<file path="src/rtl/serial_word_assembler_if.sv">
// Word-side handshake of serial_word_assembler: show-ahead head word with valid/ready.
interface serial_word_assembler_if #(
    parameter int unsigned WIDTH = 8
);
    logic [WIDTH-1:0] word_data;
    logic             word_valid;
    logic             word_ready;
    logic             parity_err;

    modport master (
        output word_data,
        output word_valid,
        output parity_err,
        input  word_ready
    );

    modport slave (
        input  word_data,
        input  word_valid,
        input  parity_err,
        output word_ready
    );
endinterface

</file>
<file path="src/rtl/serial_word_assembler.sv">
// Rebuilds sync-aligned MSB-first serial words into a show-ahead FIFO with sticky overflow.
// Optional trailing even-parity bit per word: define PARITY_CHECK_EN.
module serial_word_assembler #(
    parameter int unsigned WIDTH = 8,
    parameter int unsigned DEPTH = 4
) (
    input  logic                     clk,
    input  logic                     rst,
    input  logic                     en,
    input  logic                     serial_in,
    input  logic                     sync,
    input  logic                     clr_ovf,
    serial_word_assembler_if.master  word_if,
    output logic                     overflow,
    output logic [$clog2(DEPTH):0]   level
);
    localparam int unsigned CW = $clog2(WIDTH);
    localparam int unsigned AW = $clog2(DEPTH);
    localparam logic [AW:0] FullLevel = (AW+1)'(DEPTH);
    localparam logic [CW-1:0] LastBit = CW'(WIDTH - 1);

    typedef enum logic [1:0] {StHunt, StData, StParity} state_e;

    state_e           state;
    logic [CW-1:0]    bit_cnt;
    logic [WIDTH-1:0] shreg;
    logic [WIDTH-1:0] shreg_next;

    logic             push_word;
    logic [WIDTH-1:0] push_data;

    logic [WIDTH-1:0] mem [DEPTH];
    logic [AW-1:0]    wr_ptr;
    logic [AW-1:0]    rd_ptr;
    logic [AW:0]      fill;
    logic             full;
    logic             do_pop;
    logic             do_push;
    logic             drop;

    // Low WIDTH bits of the concatenation: oldest bit falls off the top.
    assign shreg_next = WIDTH'({shreg, serial_in});

    always_ff @(posedge clk or posedge rst) begin
        if (rst) begin
            state   <= StHunt;
            bit_cnt <= '0;
            shreg   <= '0;
        end else if (en) begin
            shreg <= shreg_next;
            if (sync) begin
                state   <= StData;
                bit_cnt <= CW'(1);
            end else begin
                case (state)
                    StHunt: ;
                    StData: begin
                        if (bit_cnt == LastBit) begin
                            bit_cnt <= '0;
`ifdef PARITY_CHECK_EN
                            state   <= StParity;
`endif
                        end else begin
                            bit_cnt <= bit_cnt + 1'b1;
                        end
                    end
                    StParity: state <= StData;
                    default:  state <= StHunt;
                endcase
            end
        end
    end

`ifdef PARITY_CHECK_EN
    logic push_perr;
    logic mem_perr [DEPTH];

    always_comb begin
        push_word = 1'b0;
        push_data = shreg;
        push_perr = 1'b0;
        if (en && !sync && state == StParity) begin
            push_word = 1'b1;
            push_perr = ^{shreg, serial_in};
        end
    end

    always_ff @(posedge clk) begin
        if (do_push) begin
            mem_perr[wr_ptr] <= push_perr;
        end
    end

    assign word_if.parity_err = word_if.word_valid ? mem_perr[rd_ptr] : 1'b0;
`else
    always_comb begin
        push_word = 1'b0;
        push_data = shreg_next;
        if (en && !sync && state == StData && bit_cnt == LastBit) begin
            push_word = 1'b1;
        end
    end

    assign word_if.parity_err = 1'b0;
`endif

    assign full    = (fill == FullLevel);
    assign do_pop  = word_if.word_valid && word_if.word_ready;
    // A simultaneous pop frees the slot, so a full FIFO still accepts the word.
    assign do_push = push_word && (!full || do_pop);
    assign drop    = push_word && full && !do_pop;

    always_ff @(posedge clk) begin
        if (do_push) begin
            mem[wr_ptr] <= push_data;
        end
    end

    always_ff @(posedge clk or posedge rst) begin
        if (rst) begin
            wr_ptr   <= '0;
            rd_ptr   <= '0;
            fill     <= '0;
            overflow <= 1'b0;
        end else begin
            if (do_push) begin
                wr_ptr <= wr_ptr + 1'b1;
            end
            if (do_pop) begin
                rd_ptr <= rd_ptr + 1'b1;
            end
            case ({do_push, do_pop})
                2'b10:   fill <= fill + 1'b1;
                2'b01:   fill <= fill - 1'b1;
                default: fill <= fill;
            endcase
            if (drop) begin
                overflow <= 1'b1;
            end else if (clr_ovf) begin
                overflow <= 1'b0;
            end
        end
    end

    assign level              = fill;
    assign word_if.word_valid = (fill != '0);
    assign word_if.word_data  = word_if.word_valid ? mem[rd_ptr] : '0;
endmodule
</file>
<file path="src/flat_wrapper.sv">
// flat-port wrapper written by rule: the top's interface ports become plain ports
module serial_word_assembler_flat 
#(
    parameter int unsigned WIDTH = 8,
    parameter int unsigned DEPTH = 4
)
  (clk, rst, en, serial_in, sync, clr_ovf, overflow, level, word_if_word_data, word_if_word_valid, word_if_parity_err, word_if_word_ready);
  serial_word_assembler_if #(.WIDTH(WIDTH)) word_if_i ();
  input  logic clk;
  input  logic rst;
  input  logic en;
  input  logic serial_in;
  input  logic sync;
  input  logic clr_ovf;
  output logic overflow;
  output logic [$clog2(DEPTH):0] level;
  output wire logic [$bits(word_if_i.word_data)-1:0] word_if_word_data;
  output wire logic [$bits(word_if_i.word_valid)-1:0] word_if_word_valid;
  output wire logic [$bits(word_if_i.parity_err)-1:0] word_if_parity_err;
  input wire logic [$bits(word_if_i.word_ready)-1:0] word_if_word_ready;
  assign word_if_word_data = word_if_i.word_data;
  assign word_if_word_valid = word_if_i.word_valid;
  assign word_if_parity_err = word_if_i.parity_err;
  assign word_if_i.word_ready = word_if_word_ready;
  serial_word_assembler #(.WIDTH(WIDTH), .DEPTH(DEPTH)) u_core (.clk(clk), .rst(rst), .en(en), .serial_in(serial_in), .sync(sync), .clr_ovf(clr_ovf), .word_if(word_if_i), .overflow(overflow), .level(level));
endmodule
</file>
<file path="config.mk">
export PLATFORM = asap7
export DESIGN_NAME = serial_word_assembler_flat
export DESIGN_NICKNAME = d
export VERILOG_FILES = /design/src/rtl/serial_word_assembler_if.sv /design/src/rtl/serial_word_assembler.sv /design/src/flat_wrapper.sv
export SDC_FILE = /design/constraint.sdc
export NUM_CORES = 1
export LEC_CHECK = 0
export ABC_CLOCK_PERIOD_IN_PS = 165
export BUFFER_PORTS_ARGS = -buffer_cell BUFx2_ASAP7_75t_R
export CAP_MARGIN = 20
export CORE_MARGIN = 1.5
export CORE_UTILIZATION = 54
export CORNER = BC
export CTS_CLUSTER_SIZE = 24
export DETAILED_ROUTE_END_ITERATION = 7
export PLACE_DENSITY = 0.77
export SYNTH_ARGS = -nofsm -noshare
export SYNTH_HDL_FRONTEND = slang
export SYNTH_SLANG_ARGS = --single-unit
</file>
<file path="constraint.sdc">
# times in ps, capacitances in fF
create_clock -name clk -period 165 [get_ports clk]
set_input_delay 33 -clock clk [delete_from_list [all_inputs] [get_ports clk]]
set_output_delay 33 -clock clk [all_outputs]
set_load 0.5 [all_outputs]
</file>
# ---- Word-level counts from Yosys, hierarchy flattened
# Memory sizes are Yosys's and may differ from the RTL's.
# Cells that the tools add are included.
dict set report totals {
  out_inout_bits 14
  input_bits 7
  register_bits 20
  wordCells 51
  ramBits 32
  n_memories 1
}
dict set report op_classes {
  eq_ne 7
  n_reduce_logical 19
  n_addsub 5
  mux 12
}
# name words word_bits rd rd_clocked_by_memory_dff wr line_no
set mem_list {}
lappend mem_list {u_core.mem 4 8 1 0 1 serial_word_assembler.sv:32} ;# logic [WIDTH-1:0] mem [DEPTH];
# op count
set ops {}
lappend ops {{$mux 3} 3}
lappend ops {{$mux 8} 1}
lappend ops {{$logic_and 1x1->1} 7}
lappend ops {{$add 3x1->3 const B} 2}
lappend ops {{$eq 3x3->1 const B} 2}
lappend ops {{$pmux 3 s2} 1}
lappend ops {{$reduce_bool 2->1} 3}
lappend ops {{$mux 1} 5}
lappend ops {{$add 2x1->2 const B} 2}
lappend ops {{$eq 2x1->1 const B} 2}
lappend ops {{$eq 2x2->1 const B} 2}
lappend ops {{$pmux 2 s2} 1}
lappend ops {{$reduce_and 2->1} 2}
lappend ops {{$logic_not 1->1} 3}
lappend ops {{$reduce_bool 3->1} 1}
lappend ops {{$sub 3x1->3 const B} 1}
lappend ops {{$logic_not 2->1} 1}
lappend ops {{$mux 2} 1}
lappend ops {{$ne 2x1->1 const B} 1}
lappend ops {{$reduce_or 2->1} 1}
lappend ops {{$logic_or 1x1->1} 1}

# ---- Depth between registers and ports, before layout
# Gate-level depths: netlist of run 1.
dict set report logic_depth {
  word_depth 8
  ltp_mapped 7
}

# ---- Least setup slack after synthesis of run 1
# Ideal clock, no wire load.
dict set report synth_timing {
  kind {flip-flop to flip-flop}
  from {register u_core.fill[1] (netlist: u_core.level[1])}
  to {memory u_core.mem[3][0]}
  n_path_buf 1
  t_arrival_ps 163.1
  slack_ps -13.3
  setup_ps 15.1
  period_less_slack_ps 178.3
  path_stages_with_launch 6
  path_cell_list {DFFASRHQNx1 INVx4 OR4x2 BUFx12f NAND3x2 AO21x2}
}
dict set report synth_via {
  elab_chain_cells 6
  elab_cells_between_ends 8
  classes_between {1 x eq/ne; 2 x mux; 5 x reduce/logical}
}
# item line_no
set synth_rtl {}
lappend synth_rtl {{from (decl)} serial_word_assembler.sv:35} ;# logic [AW:0] fill;
lappend synth_rtl {{from (signal assigned)} serial_word_assembler.sv:133} ;# 2'b10: fill <= fill + 1'b1;
lappend synth_rtl {{from (signal assigned)} serial_word_assembler.sv:134} ;# 2'b01: fill <= fill - 1'b1;
lappend synth_rtl {{from (signal assigned)} serial_word_assembler.sv:135} ;# default: fill <= fill;
lappend synth_rtl {{$eq 3x3->1 or $reduce_bool 3->1 (tied branches)} {serial_word_assembler.sv:107, serial_word_assembler.sv:146}}
lappend synth_rtl {{$logic_not 1->1 or $logic_and 1x1->1 (tied branches)} {serial_word_assembler.sv:110, serial_word_assembler.sv:108}}
lappend synth_rtl {{$logic_or 1x1->1 (*)} serial_word_assembler.sv:110} ;# assign do_push = push_word && (!full || do_pop);
lappend synth_rtl {{$logic_and 1x1->1 (*)} serial_word_assembler.sv:110}
lappend synth_rtl {{$mux 1 (*)} serial_word_assembler.sv:114} ;# if (do_push) begin
lappend synth_rtl {{$mux 1 (not written as such) (*)} serial_word_assembler.sv:115} ;# mem[wr_ptr] <= push_data;
lappend synth_rtl {{to (decl)} serial_word_assembler.sv:32}
# Every way passes the cells marked *; elsewhere a longest branch is shown, timed or not.

# ---- Final worst setup path of run 1
dict set report layout_timing {
  from {register u_core.rd_ptr[0]}
  to {output word_if_word_data[0]}
}
dict set report layout_via {
  elab_chain_cells 2
}
# item line_no
set layout_rtl {}
lappend layout_rtl {{from (decl)} serial_word_assembler.sv:34} ;# logic [AW-1:0] rd_ptr;
lappend layout_rtl {{from (signal assigned)} serial_word_assembler.sv:130} ;# rd_ptr <= rd_ptr + 1'b1;
lappend layout_rtl {{$mem_v2 4x8} --}
lappend layout_rtl {{$mux 8} serial_word_assembler.sv:147} ;# assign word_if.word_data = word_if.word_valid ? mem[rd_ptr] : '0;
lappend layout_rtl {{to (decl)} flat_wrapper.sv:17} ;# output wire logic [$bits(word_if_i.word_data)-1:0] word_if_word_data;
# Every way passes these cells.

==> summary.md, run 1 <==
| Metric | Value |
|---|---|
| Internal | `1.01 mW` |
| Reg2Reg Depth | `7` |
| Hold slack | `6.47 ps` |
| Worst reg-to-reg setup slack | `-21 ps` |
| Die Y | `11.6 um` |
| Gate power share | `34.4%` |
| Hold path depth | `2` |
| Post-DR wirelength/cell | `1.80 um` |
| Unrepaired setup endpoints after global routing | `true` |
| CP Data Required Time | `132 ps` |
| Worst setup SP type | `flop` |
| Critical path fanouts, max | `17` |
| Cell with the most instances after synthesis | `AND4x1` |
| # diodes | `0` |
| Status | `finished with violations` |
| Hold Crit Class | `input pin to flop` |
| Flop pwr share | `41.0%` |
| Top cells by count, synth | `AND4x1, AOI21x1, DFFHQNx1` |
| Via density | `6.74` |
| Synthesized flop and latch total | `51` |
| Final Worst Setup Slack | `-56.6 ps` |
| Root Buffer | `BUFx2` |
| Data arrival, critical path | `189 ps` |
| Fmax | `4510 MHz` |
| DR iter-0 viols | `77` |
| Critical path endpoint category | `primary output` |
| Asr flop ratio synth | `37.3%` |
| MaxCap Viol Count | `0` |
| Wirelength, routed | `762 um` |
| Register area share after synthesis | `41.6%` |
| Worst R2R Start | `u_core.level[1]` |
| Total gr overflow | `0` |
| Worst R2R End | `u_core.wr_ptr[0]` |
| DR pass1 iterations | `2` |
| Post-route ant nets | `0` |
| Mapped Cells | `281` |
| Clock Power Share | `24.6%` |
| Final #Nets | `368` |
| Largest family of logic cells by synthesized area | `simple AND/OR/NAND/NOR gates` |
| Die Width | `11.6 um` |
| Clock-pin slew on the worst setup and hold paths | `37 ps` |
| Clock sinks | `51` |
| Switching power | `0.494 mW` |
| Net Sw Frac | `32.9%` |
| Pwr Total | `1.50 mW` |
| Slew @ Worst Pin | `126 ps` |
| Core Region | `71.4 sq um` |
| Top area cells in the synthesized netlist | `DFFHQNx1, DFFASRHQNx1, AOI21x1, AND4x1, NAND2x1` |
| Violated checks | `negative setup slack` |
| Setup CP Type | `flop to primary output` |
| Inserted Clock Buffers | `5` |
| Drt drc | `0` |
| Post-synth top flop | `DFFHQNx1` |
| Clock latency on the worst-skew pair | `44 ps` |
| Fraction of the mapped netlist area in adder cells | `0%` |
| Post-synthesis simple-gate area fraction | `24.7%` |
| Starting Density | `55.7%` |
| Post-synth cell types | `39` |
| I/O Buffers | `19` |
| H-tree level count | `2` |
| Area leader, netlist | `DFFHQNx1` |
| Final Critical Period | `222 ps` |
| Placer Congestion | `0.530` |
| DIE AREA | `134 sq um` |
| Largest net degree at the start of global routing | `34` |
| Vias in the first global route | `2619` |
| Avg Inst Size Synth | `0.142 sq um` |
| Xor and xnor area share after synthesis | `0.806%` |
| Layout Skew | `5.29 ps` |
| Pwr dens | `30400 mW/mm^2` |
| Hpwl dp | `527 um` |
| Final setup violation count | `48` |
| CTS tree | `done` |
| Synthesized cell area | `39.8 sq um` |
| Routed via count | `2857` |
| Hold Vio Cnt, Final | `0` |
| Site row count | `31` |
| Hold Crit Endpoint | `u_core.shreg[0]` |
| Final Slew Violations | `0` |
| Leakage | `34.4 nW` |
| Post-layout util | `69.3%` |
| Fin crit share | `134%` |
| Peak supply drop | `7.01 mV` |
| Global-route wire length before repair | `1.20 mm` |
| Synth warn | `1` |
| Share of post-route cells with drive strength above 1 | `39.5%` |
| Hold path start | `serial_in` |
| Area share of the largest cell type after synthesis | `23.5%` |
| Aggregate global-route resource usage | `6.74%` |
| Ports | `21` |
| Longest Clk Path Bufs | `2` |
| Layout area overhead | `24.4%` |
| Slew headroom | `60.7%` |
| Fillers | `347` |
| Compound-cell area share of the yosys netlist | `23.3%` |
## through the flow
stage                     TNS [ps]  area (sq um)  worst slack (ps)  std cells
final                         -805          49.5             -56.6        424
after global routing         -1014          49.5             -63.2        424
after CTS                     -716          48.6             -53.8        417
after detailed placement      -165          45.0             -7.57        393
after global placement        -102          45.0             -5.86        393
after floorplan              -96.0          40.6             -6.95        299
## registers in the layout (all words and copies together) (netlist names)
signal,flops
u_core.state,1
u_core.wr_ptr,2
u_core.shreg,7
u_core.bit_cnt,3
u_core.level,3
u_core.overflow,1
u_core.rd_ptr,2
u_core.mem,32
## cell type report
type                            count  area (sq um)  share of cell area (%)
Multi-Input combinational cell    174          19.6                    39.6
Clock inverter                      1        0.0729                   0.147
Inverter                           33          1.55                    3.12
Clock buffer                        7          1.24                    2.50
Tap cell                           62          1.81                    3.65
Timing Repair Buffer               76          7.80                    15.8
Sequential cell                    51          16.5                    33.4
Tie cell                           20         0.875                    1.77
## worst max-delay path, stage by stage (launching register included)
cell and delay, ps:
DFFASRHQNx1 51, BUFx10 23, NAND2x1 7, OA211x2 26
OA21x2 17, BUFx2 13
## how the worst max path moves through the flow
stage	from	end	slack, ps	depth (start not counted)
final	u_core.rd_ptr[0]	word_if_word_data[0]	-57	5
after global placement	u_core.level[1]	u_core.mem[0][5]	-6	5
after detailed placement	u_core.level[1]	u_core.mem[0][1]	-8	5
after floorplan	u_core.level[1]	u_core.mem[3][0]	-7	5
after global routing	u_core.rd_ptr[0]	word_if_word_data[0]	-63	5
after CTS	u_core.rd_ptr[0]	word_if_word_data[0]	-54	5
## kinds of logic after synthesis
group | count (synthesis)
buffers and inverters | 54
AOI/OAI and AO/OA | 80
xor gates and xnor gates | 2
other | 2
DFF | 51
and+or+nand+nor | 92
## metal layers
| layer | up-vias | wire length (um) | global-route usage (%) |
|---|---|---|---|
| M7 | - | 0 | 0 |
| M6 | 0 | 0 | 0 |
| M5 | 0 | 11 | 1.43 |
| M4 | 21 | 50 | 1.68 |
| M3 | 118 | 409 | 14.2 |
| M2 | 1600 | 290 | 15.2 |
| M1 | 1118 | - | - |
## cell usage in the layout (no fill, tap or decap), types with 4 or more instances in the layout
cell and instances:
NAND2x1 24, DFFASRHQNx1 19, OA211x2 17, AND2x2 8, NOR2x1 6, BUFx3 36
AND4x1 34, BUFx2 22, TIEHIx1 19, OA21x2 16, INVx1 30, BUFx6f 22
AND3x1 5, NAND3x2 4, AOI21x1 32, DFFHQNx1 32
## what timing repair did
action	CTS	global route
hold buffers	1	1
pin swaps	5	11
setup endpoints to repair	46	49
endpoints found under the hold margin	1	1
gates cloned	3	2
resized for setup	21	14
setup buffers	12	7
## power by group through the flow
stage | sequential [mW] | combinational, mW | clock, mW
6_report | 0.616 | 0.518 | 0.369
5_1_grt | 0.621 | 0.538 | 0.381
3_5_place_dp | 0.633 | 0.453 | 0
3_3_place_gp | 0.631 | 0.448 | 0
2_1_floorplan | 0.617 | 0.400 | 0
4_1_cts | 0.615 | 0.470 | 0.368
(Power assumes the default switching activity.)
==> run 2: changes to the inputs <==
--- a/config.mk
+++ b/config.mk
@@ -6,14 +6,16 @@
 export NUM_CORES = 1
 export LEC_CHECK = 0
 export ABC_CLOCK_PERIOD_IN_PS = 165
-export BUFFER_PORTS_ARGS = -buffer_cell BUFx2_ASAP7_75t_R
+export BUFFER_PORTS_ARGS = -buffer_cell BUFx4_ASAP7_75t_R
 export CAP_MARGIN = 20
+export CORE_ASPECT_RATIO = 1.4
 export CORE_MARGIN = 1.5
 export CORE_UTILIZATION = 54
 export CORNER = BC
 export CTS_CLUSTER_SIZE = 24
 export DETAILED_ROUTE_END_ITERATION = 7
 export PLACE_DENSITY = 0.77
+export REMOVE_ABC_BUFFERS = 1
 export SYNTH_ARGS = -nofsm -noshare
 export SYNTH_HDL_FRONTEND = slang
 export SYNTH_SLANG_ARGS = --single-unit
==> summary.md, run 2 (same netlist as run 1, synthesis figures left out) <==
| Metric | Value |
|---|---|
| Post-DR wirelength/cell | `1.74 um` |
| Gate power share | `38.6%` |
| Layout Skew | `3.36 ps` |
| Clock Power Share | `15.7%` |
| Critical path fanouts, max | `32` |
| CP Data Required Time | `132 ps` |
| Hold slack | `7.48 ps` |
| Core Region | `72.3 sq um` |
| Most frequent cells in the layout | `AND4x1, BUFx3, AOI21x1, DFFHQNx1, INVx1` |
| Vias in the first global route | `2767` |
| Die Y | `13.2 um` |
| H-tree level count | `2` |
| Regs by FF count | `u_core.mem (32), u_core.shreg (7)` |
| Net Sw Frac | `35.4%` |
| Post-route ant nets | `0` |
| Slew @ Worst Pin | `119 ps` |
| Post-layout util | `71.1%` |
| Ports | `21` |
| Setup TNS | `-864 ps` |
| DIE AREA | `135 sq um` |
| Final Critical Period | `225 ps` |
| Flop pwr share | `45.7%` |
| Aggregate global-route resource usage | `7.18%` |
| Die Width | `10.3 um` |
| Drt drc | `0` |
| Total gr overflow | `0` |
| I/O Buffers | `19` |
| Pwr dens | `26200 mW/mm^2` |
| Crit-path cells | `BUFx10 > NAND2x1 > OA211x2 > OA21x2 > BUFx4` |
| Placer Congestion | `0.539` |
| Final Slew Violations | `0` |
| Most common cell after layout, fill and taps aside | `AND4x1` |
| Share of post-route cells with drive strength above 1 | `41.6%` |
| Largest net degree at the start of global routing | `33` |
| Hold Vio Cnt, Final | `0` |
| Switching power | `0.477 mW` |
| Placement Cell Area | `46.4 sq um` |
| Hold Crit Class | `input pin to flop` |
| Final Worst Setup Slack | `-60.5 ps` |
| Clock sinks | `51` |
| Final setup violation count | `48` |
| Violated checks | `negative setup slack` |
| Internal | `0.871 mW` |
| Status | `finished with violations` |
| Slew headroom | `62.9%` |
| Final Cell Area | `51.4 sq um` |
| Peak supply drop | `6.41 mV` |
| Delay-heaviest family, CP | `flip-flops` |
| Clock latency on the worst-skew pair | `42 ps` |
| Final #Nets | `374` |
| Hpwl dp | `542 um` |
| CP Buf/Inv Count | `2` |
| MaxCap Viol Count | `0` |
| # diodes | `0` |
| CP max-delay cell | `DFFASRHQNx1` |
| Unrepaired setup endpoints after global routing | `true` |
| Fmax | `4430 MHz` |
| Critical path endpoint category | `primary output` |
| Worst setup SP type | `flop` |
| Longest Clk Path Bufs | `2` |
| Inserted Clock Buffers | `5` |
| Leakage | `37.4 nW` |
| DR pass1 iterations | `4` |
| Root Buffer | `BUFx2` |
| Starting Density | `55.0%` |
| Clock-pin slew on the worst setup and hold paths | `32 ps` |
| Site row count | `37` |
| Fillers | `359` |
| Pwr Total | `1.35 mW` |
| Routed via count | `2876` |
| Fin crit share | `137%` |
| Layout area overhead | `29.2%` |
| DR iter-0 viols | `44` |
| Via density | `6.51` |
| Worst path max stage delay | `50 ps` |
| Largest Register | `u_core.mem` |
| CTS tree | `done` |
| Largest register FFs | `32` |
| Global-route wire length before repair | `1.27 mm` |
| Wirelength, routed | `769 um` |
| Setup CP Type | `flop to primary output` |
| Data arrival, critical path | `192 ps` |
run 2: power by group through the flow:
| stage | Combinational [mW] | Sequential (mW) | Clock (mW) |
|---|---|---|---|
| detailed placement | 0.480 | 0.632 | 0 |
| CTS | 0.506 | 0.614 | 0.211 |
| global placement | 0.476 | 0.631 | 0 |
| floorplan | 0.301 | 0.679 | 0 |
| finish | 0.520 | 0.615 | 0.212 |
| global route | 0.541 | 0.619 | 0.224 |
run 2: metrics by stage:
stage,setup slack (ps),std cells
after global placement,-8.03,409
after detailed placement,-10.4,409
after global routing,-66.0,442
after floorplan,-55.8,278
after CTS,-57.8,436
final,-60.5,442
run 2: final timing paths:
| kind | from | end | slack (ps) | cells past startpoint |
|---|---|---|---|---|
| min | clr_ovf | u_core.overflow | 7 | 3 |
| max in group asynchronous | rst | u_core.bit_cnt[0] | 123 | 2 |
| max reg2reg | u_core.level[1] | u_core.mem[1][2] | -14 | 8 |
| min in group asynchronous | rst | u_core.overflow | 18 | 2 |
| min reg2reg | u_core.mem[1][5] | u_core.mem[1][5] | 37 | 1 |
| max | u_core.rd_ptr[0] | word_if_word_data[3] | -60 | 5 |
run 2: worst min-delay path: cells and delay by family:
kind / cells / cell delay [ps]
buf+inv: 2 / 26
compound gates: 1 / 6
run 2: cell type report:
type	instances	area, sq um	share of cell area (%)
Clock buffer	7	0.554	1.08
Clock inverter	1	0.0583	0.113
Inverter	33	1.56	3.03
Multi-Input combinational cell	175	20.1	39.0
Sequential cell	51	16.5	32.2
Tap cell	74	2.16	4.20
Tie cell	20	0.875	1.70
Timing Repair Buffer	81	9.61	18.7
run 2: metal layers:
metal  part of all wire, %  wire length (um)  GRT usage [%]  vias to the layer above
M1                       -                 -              -                     1133
M6                       0                 0              0                        0
M7                       0                 0              0                        -
M4                     7.8                60           1.58                       21
M2                      33               257           14.5                     1577
M3                      56               427           16.1                      145
M5                     3.1                24           2.27                        0
run 2: what timing repair did:
action                                  4_1_cts  5_1_grt
pin swaps                                    28        7
endpoints found under the hold margin         1        0
setup buffers                                12        6
endpoints found under the setup margin       40       53
gates cloned                                  6        1
hold buffers                                  1        0
gates resized for setup                      36        9
